File: src/rtl/a0_uart_tx.sv
// Streams every change of the core's a0 value off-chip as an 8N1 UART frame.
// Change detector -> small circular FIFO -> IDLE/START/DATA/STOP serialiser.
module a0_uart_tx #(
    parameter int DATA_WIDTH      = 8,
    parameter int CLKS_PER_BIT    = 16,
    parameter int FIFO_DEPTH      = 4,
    parameter int FIFO_ADDR_WIDTH = 2
) (
    input  logic                       clk_i,
    input  logic                       rst_i,
    input  logic [DATA_WIDTH-1:0]      data_i,
    output logic                       tx_o,
    output logic                       busy_o,
    output logic                       overflow_o,
    output logic [FIFO_ADDR_WIDTH:0]   fifo_count_o
);

    localparam int BAUD_W = $clog2(CLKS_PER_BIT);
    localparam int BIT_W  = $clog2(DATA_WIDTH);
    localparam int CNT_W  = FIFO_ADDR_WIDTH + 1;
    localparam logic [BAUD_W-1:0] BAUD_LAST = BAUD_W'(CLKS_PER_BIT - 1);
    localparam logic [BIT_W-1:0]  BIT_LAST  = BIT_W'(DATA_WIDTH - 1);
    localparam logic [CNT_W-1:0]  CNT_FULL  = CNT_W'(FIFO_DEPTH);

    typedef enum logic [1:0] {
        IDLE  = 2'd0,
        START = 2'd1,
        DATA  = 2'd2,
        STOP  = 2'd3
    } state_t;

    state_t                     state_q, state_d;
    logic [BAUD_W-1:0]          baud_q, baud_d;
    logic [BIT_W-1:0]           bit_q, bit_d;
    logic [DATA_WIDTH-1:0]      shift_q, shift_d;
    logic                       tx_q, tx_d;
    logic [DATA_WIDTH-1:0]      prev_q;
    logic [DATA_WIDTH-1:0]      mem [FIFO_DEPTH];
    logic [FIFO_ADDR_WIDTH-1:0] wptr_q, rptr_q;
    logic [CNT_W-1:0]           count_q;
    logic                       overflow_q;

    logic push_req, push_ok, pop, baud_last;

    // Push/pop handshake: push_req is a one-cycle request (data_i != prev);
    // the FIFO accepts it when not full, or when full but popping the same
    // cycle. pop is asserted only from IDLE with a non-empty FIFO.
    assign push_req  = (data_i != prev_q);
    assign pop       = (state_q == IDLE) && (count_q != '0);
    assign push_ok   = push_req && ((count_q != CNT_FULL) || pop);
    assign baud_last = (baud_q == BAUD_LAST);

    always_ff @(posedge clk_i) begin
        if (!rst_i) begin
            prev_q     <= '0;
            wptr_q     <= '0;
            rptr_q     <= '0;
            count_q    <= '0;
            overflow_q <= 1'b0;
        end else begin
            prev_q <= data_i;
            if (push_ok) wptr_q <= wptr_q + 1'b1;
            if (pop)     rptr_q <= rptr_q + 1'b1;
            if (push_ok && !pop)      count_q <= count_q + 1'b1;
            else if (!push_ok && pop) count_q <= count_q - 1'b1;
            if (push_req && !push_ok) overflow_q <= 1'b1;
        end
    end

    // Storage needs no reset: occupancy is tracked by the pointers and count.
    always_ff @(posedge clk_i) begin
        if (rst_i && push_ok) mem[wptr_q] <= data_i;
    end

    always_ff @(posedge clk_i) begin
        if (!rst_i) begin
            state_q <= IDLE;
            baud_q  <= '0;
            bit_q   <= '0;
            shift_q <= '0;
            tx_q    <= 1'b1;
        end else begin
            state_q <= state_d;
            baud_q  <= baud_d;
            bit_q   <= bit_d;
            shift_q <= shift_d;
            tx_q    <= tx_d;
        end
    end

    always_comb begin
        state_d = state_q;
        baud_d  = baud_q;
        bit_d   = bit_q;
        shift_d = shift_q;
        case (state_q)
            IDLE: begin
                if (pop) begin
                    shift_d = mem[rptr_q];
                    baud_d  = '0;
                    state_d = START;
                end
            end
            START: begin
                if (baud_last) begin
                    baud_d  = '0;
                    bit_d   = '0;
                    state_d = DATA;
                end else begin
                    baud_d = baud_q + 1'b1;
                end
            end
            DATA: begin
                if (baud_last) begin
                    baud_d  = '0;
                    shift_d = shift_q >> 1;
                    if (bit_q == BIT_LAST) state_d = STOP;
                    else                   bit_d   = bit_q + 1'b1;
                end else begin
                    baud_d = baud_q + 1'b1;
                end
            end
            STOP: begin
                if (baud_last) begin
                    baud_d  = '0;
                    state_d = IDLE;
                end else begin
                    baud_d = baud_q + 1'b1;
                end
            end
            default: state_d = IDLE;
        endcase
    end

    // The line level is derived from the next state so tx_o is a pure flop.
    always_comb begin
        tx_d = 1'b1;
        case (state_d)
            START:   tx_d = 1'b0;
            DATA:    tx_d = shift_d[0];
            default: tx_d = 1'b1;
        endcase
    end

    assign tx_o         = tx_q;
    assign busy_o       = (state_q != IDLE);
    assign overflow_o   = overflow_q;
    assign fifo_count_o = count_q;

endmodule
File: config.mk
export PLATFORM = asap7
export DESIGN_NAME = a0_uart_tx
export DESIGN_NICKNAME = d
export VERILOG_FILES = /design/src/rtl/a0_uart_tx.sv
export SDC_FILE = /design/constraint.sdc
export NUM_CORES = 1
export LEC_CHECK = 0
export BUFFER_PORTS_ARGS = -buffer_cell BUFx3_ASAP7_75t_R
export CAP_MARGIN = 15
export CELL_PAD_IN_SITES_DETAIL_PLACEMENT = 1
export CELL_PAD_IN_SITES_GLOBAL_PLACEMENT = 2
export CORE_AREA = 1 1 12.3 12.5
export CORNER = WC
export DETAILED_ROUTE_END_ITERATION = 8
export DIE_AREA = 0 0 13.3 13.5
export PLACE_DENSITY = 0.84
export SYNTH_ARGS = -nofsm -noshare
export SYNTH_HDL_FRONTEND = slang
export SYNTH_SLANG_ARGS = --single-unit
File: constraint.sdc
# times in ps, capacitances in fF
create_clock -name clk_i -period 600 [get_ports clk_i]
set_clock_uncertainty 15 [all_clocks]
set_input_delay 180 -clock clk_i [delete_from_list [all_inputs] [get_ports clk_i]]
set_output_delay 180 -clock clk_i [all_outputs]
set_load 3 [all_outputs]
Word level (Yosys, flattened, before mapping)
Memory sizes are Yosys's and may differ from the RTL's. A register that Yosys moved wholly into a read port is not among the register bits.
Cells that the tools add are included.
{"block": "totals", "ff_bits": 34, "mem_bits_rw": 32, "in_bits": 10, "out_inout_bits": 6, "wordCells": 72, "n_memories": 1}
{"block": "op_classes", "addsub": 6, "n_eq_ne": 13, "mux": 23, "n_reduce_logical": 18}
{"memory": "mem", "words": 4, "word_bits": 8, "read_ports": 1, "rd_ports_with_merged_regs": 1, "write_ports": 1, "line": "38", "text": "logic [DATA_WIDTH-1:0] mem [FIFO_DEPTH];"}
{"op": "8-bit two-way mux", "count": 2}
{"op": "8-bit case mux with 2 select lines", "count": 1}
{"op": "3-bit two-way mux", "count": 5}
{"op": "2-bit two-way mux", "count": 7}
{"op": "4-bit two-way mux", "count": 2}
{"op": "2-bit inequality test (second input constant)", "count": 4}
{"op": "8-bit inequality test", "count": 1}
{"op": "2-bit case mux with 4 select lines", "count": 1}
{"op": "4-bit case mux with 2 select lines", "count": 1}
{"op": "2-bit nonzero test", "count": 4}
{"op": "3-bit by 1-bit adder with 3-bit output (second input constant)", "count": 2}
{"op": "2-bit == test (second input constant)", "count": 3}
{"op": "1-bit logical AND", "count": 6}
{"op": "3-bit case mux with 2 select lines", "count": 1}
{"op": "2-bit by 1-bit adder with 2-bit output (second input constant)", "count": 2}
{"op": "4-bit by 1-bit adder with 4-bit output (second input constant)", "count": 1}
{"op": "2-bit by 1-bit == test with 1-bit output (second input constant)", "count": 2}
{"op": "4-bit == test (second input constant)", "count": 1}
{"op": "4-bit AND reduction", "count": 1}
{"op": "3-bit == test (second input constant)", "count": 1}
{"op": "3-bit inequality test (second input constant)", "count": 1}
{"op": "3-bit AND reduction", "count": 1}
{"op": "3-bit nonzero test", "count": 1}
{"op": "3-bit OR reduction", "count": 1}
{"op": "6 further kinds", "count": 8}

Longest topological paths before layout
Gate-level depths: netlist of run 1.
{"block": "logic_depth", "ltp_word": 8, "ltp_mapped": 9, "mapped_depth_nobuf": 6}

Worst setup path after synthesis of run 1
Ideal clock, no wire load.
{"block": "synth_timing", "path_type": "input to register", "from": "input port data_i[5]", "to": "memory mem[0][6]", "setup_time_ps": 28.1, "arrival_ps": 457.6, "required_time_ps": 556.9, "setup_slack_ps": 99.4, "cell_stages": 7, "path_buffers": 2, "path_cell_list": "XNOR2x2 -> OR4x1 -> OA211x2 -> BUFx6f -> BUFx12f -> NOR2x1 -> AO21x2"}
{"block": "synth_via", "elab_chain_len": 5}
{"element": "start: declaration", "line": "11", "text": "input logic [DATA_WIDTH-1:0] data_i,"}
{"element": "8-bit inequality test", "line": "48", "text": "assign push_req = (data_i != prev_q);"}
{"element": "1-bit logical AND", "line": "50", "text": "assign push_ok = push_req && ((count_q != CNT_FULL) || pop);"}
{"element": "1-bit logical AND", "line": "72", "text": "if (rst_i && push_ok) mem[wptr_q] <= data_i;"}
{"element": "1-bit two-way mux", "line": "72"}
{"element": "1-bit two-way mux (implied by the code)", "line": "72"}
{"element": "end: declaration", "line": "38"}
Every way passes these cells.

Final worst setup path of run 1
{"block": "layout_timing", "from": "register state_q[1]", "to": "output port busy_o"}
{"block": "layout_via", "elab_chain_len": 1}
{"element": "start: declaration", "line": "32", "text": "state_t state_q, state_d;"}
{"element": "start signal: assignment", "line": "83", "text": "state_q <= state_d;"}
{"element": "2-bit nonzero test", "line": "146", "text": "assign busy_o = (state_q != IDLE);"}
{"element": "end: declaration", "line": "13", "text": "output logic busy_o,"}
Every way passes these cells.

==> results.toml, run 1 <==
[place]
place_inst = 456
hpwlAfterDp_um = 596.6
portBuffers = 15
place_area_um2 = 51.44
gp_congestion = 0.5180
dp_slack_ps = 44.75

[power]
p_total_uw = 401.8
power.leakage_nw = 626.0
ir_drop_mv = 2.501
powerDensity_nw_per_um2 = 7513

[timing]
hold_violations = 0
slew_violations = 0
worst_pin_slew_ps = 215.3
fin_crit_sh = 0.8912
period_minus_slack_ps = 534.7
grt_setup_unrepaired = "false"
holdWs_ps = 80.80
timing.slew.headroom = 0.3272
fmax_ghz = 1.870
finalSetupTns_ps = 0
fin_ws_ps = 65.25
setup_violations = 0

[detailed_routing]
ant_nets = 0
viasPerCell = 6.430
wl_per_cell_um = 1.803
drtIter0Drc = 68
drc = 0
route.final.wire_length_um = 851
drtPass1Iterations = 3
vias = 3035

[floorplanning]
fp.dieH_um = 13.50
rows = 42
die_area_um2 = 179.6
dieWidth_um = 13.30
initial_core_util = 0.3911
core_area_um2 = 127.4
ios = 16

[yosys]
synth_area_leaders = "DFFHQNx1 (40%), OA21x2 (8.6%), NAND2x1 (8.4%), OA211x2 (4.7%), NOR2x1 (3.9%)"
yosysWarnings = 1
synth.most_common_cell = "DFFHQNx1"
syn_area_um2 = 49.82
synth-seq-area-share = 0.3980
async_flop_share = 0
avgSynthCellArea_um2 = 0.1339
synth_cell_types = 31
synthFlopType = "DFFHQNx1"
syn_inst = 372
synth_nets = 382
synth_top_cell_area_share = 0.3980
synth_commonest_cells = "DFFHQNx1 (68), NAND2x1 (48), OA21x2 (42), INVx1 (39), NOR2x1 (22)"
ys_ff_latch = 68
yosys.area.top_type = "DFFHQNx1"

[clock_tree]
cts.sinks = 68
h-tree-depth = 3
numCtsBuffers = 9
postCtsSetupRepairBufs = 0
clk_latency_ps = 91
ctsLongestPathBuffers = 2
cts_resized = 0
cts_tree = "done"
clk_pin_slew_ps = 34
ctsHoldBuffers = 0
cts-root-buf = "BUFx4"

[global_routing]
overflow = 0
gr-max-usage-layer = "M2"
grt_pass1_wl_um = 1414
grtUsagem2 = 0.1333
grt_use_m4 = 0.01941
grt_max_degree = 33
grt_pass1_vias = 2998
use_m3 = 0.1263
grt_usage = 0.06206

[worst_setup_path]
path_max_fanout = 10
path_class = "reg -> out"
cp.required_ps = 405
cp-start-kind = "register"
endpoint_kind = "output pin"
critical_path_arrival_ps = 340

[cells_and_area]
multi_input_area_um2 = 25.84
fin_nets = 393
postLayoutCoreUtil = 0.4199
layout.cells.non_filler = 472
design_area_um2 = 53.48
n_antenna_cell = 0
drive_gt1_frac = 0.4072
ff_latch_area_um2 = 19.84
syn2layout_area_growth_pct = 7.345
nFillCells = 777

[min_path]
hold_class = "reg -> reg"

[flow_run]
cap_viol_max_count = 0

[status]
status = "finished clean"
-- where the power goes --
group | switching (mW) | internal [mW]
Clock | 0.0373 | 0.0481
Combinational | 0.0569 | 0.0802
Sequential | 0.0287 | 0.150
Total | 0.123 | 0.278
-- state kept, by name, summed over array words and instances (netlist names), named ones only --
register / cells
mem: 32
tx_o: 1
shift_q: 8
baud_q: 4
overflow_o: 1
bit_q: 3
fifo_count_o: 3
rptr_q: 2
wptr_q: 2
state_q: 2
prev_q: 8
-- final cells by class --
cell class / count / share of cell area
clock buffers: 15 / 0.03680
clock inverters: 1 / 0.001363
inverters: 40 / 0.03462
multi-input cells: 247 / 0.4831
flip-flops and latches: 68 / 0.3710
well taps: 84 / 0.04580
repair buffers: 17 / 0.02726
-- layer usage --
metal | part of all wire | routed length, µm
M2 | 0.43 | 368
M3 | 0.49 | 417
M4 | 0.049 | 42
M5 | 0.027 | 23
M6 | 0 | 0
M7 | 0 | 0
-- kinds of logic after synthesis --
logic type / Yosys count / synth area share
xor+xnor: 20 / 0.06438
buf+inv: 57 / 0.08341
flops: 68 / 0.3980
compound gates: 98 / 0.2207
simple gates: 129 / 0.2335
-- cells in the final DEF (no fill, tap or decap), types with 2 or more instances in the layout --
cell	instances
AND2x2	20
AND2x4	2
AND3x1	9
AND4x1	4
AND4x2	2
AO211x2	4
AO21x1	12
AO21x2	8
AO32x1	3
BUFx10	4
BUFx2	2
BUFx3	15
BUFx4	9
BUFx4f	2
DFFHQNx1	67
INVx1	39
NAND2x1	48
NOR2x1	22
OA211x2	20
OA21x2	42
OAI21x1	6
OR2x2	4
OR3x1	13
OR4x1	3
XNOR2x2	10
XOR2x2	10
-- worst max-delay path, cell delays in order (launching register included) --
cell      delay (ps)
DFFHQNx1         126
AND2x4            65
INVx8             20
BUFx3             33
-- final timing paths --
| check | from | to | slack (ps) | depth (start not counted) |
|---|---|---|---|---|
| min reg2reg | rptr_q[0] | register | 81 | 2 |
| min | rptr_q[0] | register | 81 | 2 |
| max reg2reg | state_q[1] | mem[1][5] | 131 | 5 |
| max | state_q[1] | busy_o | 65 | 3 |
No activity file was read; power rests on OpenSTA's default activity.
==> inputs of run 2 (changes only) <==
--- a/config.mk
+++ b/config.mk
@@ -13,6 +13,7 @@
 export CORNER = WC
 export DETAILED_ROUTE_END_ITERATION = 8
 export DIE_AREA = 0 0 13.3 13.5
+export MAX_ROUTING_LAYER = M5
 export PLACE_DENSITY = 0.84
 export SYNTH_ARGS = -nofsm -noshare
 export SYNTH_HDL_FRONTEND = slang
==> run 2 against run 1 <==
  * Combinational power is essentially flat
  * Register-to-register slack improved by 3 ps
  * Power is 4.4% higher
  * Highest routed layer unchanged
==> results.toml, run 2 (synthesis gave the netlist of run 1 again) <==
[floorplanning]
initial_core_util = 0.3911
fp.dieH_um = 13.50
core_area_um2 = 127.4
ios = 16
dieWidth_um = 13.30
die_area_um2 = 179.6
rows = 42

[cells_and_area]
multi_input_area_um2 = 25.84
ff_latch_area_um2 = 19.84
regMostFlops = "mem"
mostFrequentLayoutCells = "DFFHQNx1 (67), NAND2x1 (48), OA21x2 (42)"
nFillCells = 779
largest_register_ffs = 32
drive_gt1_frac = 0.4072
largestRegisters = "mem: 32 flops, prev_q: 8 flops, shift_q: 8 flops"
postLayoutCoreUtil = 0.4234
fin_nets = 393
syn2layout_area_growth_pct = 8.253
n_antenna_cell = 0
mostFrequentLayoutCell = "DFFHQNx1"

[clock_tree]
numCtsBuffers = 9
postCtsSetupRepairBufs = 0
cts_resized = 0
h-tree-depth = 3
ctsHoldBuffers = 0
cts.sinks = 68
clk_latency_ps = 92
clk_pin_slew_ps = 36
cts-root-buf = "BUFx4"
cts_tree = "done"
ctsLongestPathBuffers = 2

[flow_run]
cap_viol_max_count = 0

[place]
hpwlAfterDp_um = 599.7
gp_congestion = 0.5191
portBuffers = 15

[detailed_routing]
top_layer_used = "M5"
route.final.wire_length_um = 872
m2Wirelength_um = 381
wl_m3_um = 443
ant_nets = 0
vias = 3019
drtIter0Drc = 60
viasPerCell = 6.396
wl_m4_um = 28
drtPass1Iterations = 3
drc = 0
wl_per_cell_um = 1.847

[timing]
period_minus_slack_ps = 531.8
fin_crit_sh = 0.8863
fmax_ghz = 1.881
timing.slew.headroom = 0.3233
grt_setup_unrepaired = "false"
finalSetupTns_ps = 0
worst_pin_slew_ps = 216.5
hold_violations = 0
setup_violations = 0
slew_violations = 0

[power]
power.leakage_nw = 637.2
ir_drop_mv = 2.511
p_total_uw = 419.4
powerDensity_nw_per_um2 = 7777

[worst_setup_path]
path_max_fanout = 10
critical_path_arrival_ps = 337
path_class = "reg -> out"
cp.required_ps = 405
endpoint_kind = "output pin"
cp-start-kind = "register"

[global_routing]
grt_usage = 0.08226
grt_pass1_wl_um = 1448
overflow = 0
grt_pass1_vias = 3037
grt_max_degree = 33

[status]
status = "finished clean"

[min_path]
hold_class = "reg -> reg"
run 2: cell types whose count changed in the layout (fill, tap and decap cells not counted), sizes merged:
| cell | delta |
|---|---|
| INV | +1 |
| BUF | -1 |
run 2: where the power goes:
part / switching (mW) / internal [mW] / leakage, nW
combinational: 0.0574 / 0.0802 / 389
sequential: 0.0287 / 0.150 / 201
clock: 0.0408 / 0.0618 / 47.9
total: 0.127 / 0.292 / 637
run 2: metrics by stage:
stage / hold slack, ps / std cells / instance area, µm² / worst slack (ps)
6_report: 78.67 / 472 / 53.93 / 68.23
5_1_grt: 82.94 / 472 / 53.93 / 53.01
4_1_cts: 80.58 / 472 / 53.93 / 66.20
3_5_place_dp: 82.50 / 456 / 51.44 / 44.56
3_3_place_gp: 82.56 / 456 / 51.44 / 45.24
2_1_floorplan: 79.63 / 372 / 49.82 / 99.37
run 2: area by class of cell:
type | count | area share
clock inverter | 2 | 0.003244
clock buffer | 14 | 0.04298
multi-input combinational | 247 | 0.4790
sequential | 68 | 0.3679
timing repair buffer | 17 | 0.02703
inverter | 40 | 0.03433
tap | 84 | 0.04542
run 2: critical path, cell delays in order (launching register included):
cell and delay (ps):
DFFHQNx1 124, AND2x4 64, INVx8 20, BUFx3 33
run 2: path summary, 6_finish.rpt:
check             startpoint   endpoint  slack [ps]  cells past startpoint
setup reg to reg  state_q[1]  mem[1][5]         135                      5
hold / removal     rptr_q[0]   register          79                      2
hold reg to reg    rptr_q[0]   register          79                      2
setup / recovery  state_q[1]     busy_o          68                      3
run 2: routing by layer:
layer,up-vias,global-route usage
M2,1670,0.1399
M1,1262,-
M4,15,0.01875
M5,0,0.01951
M6,0,-
M3,72,0.1292
M7,-,-
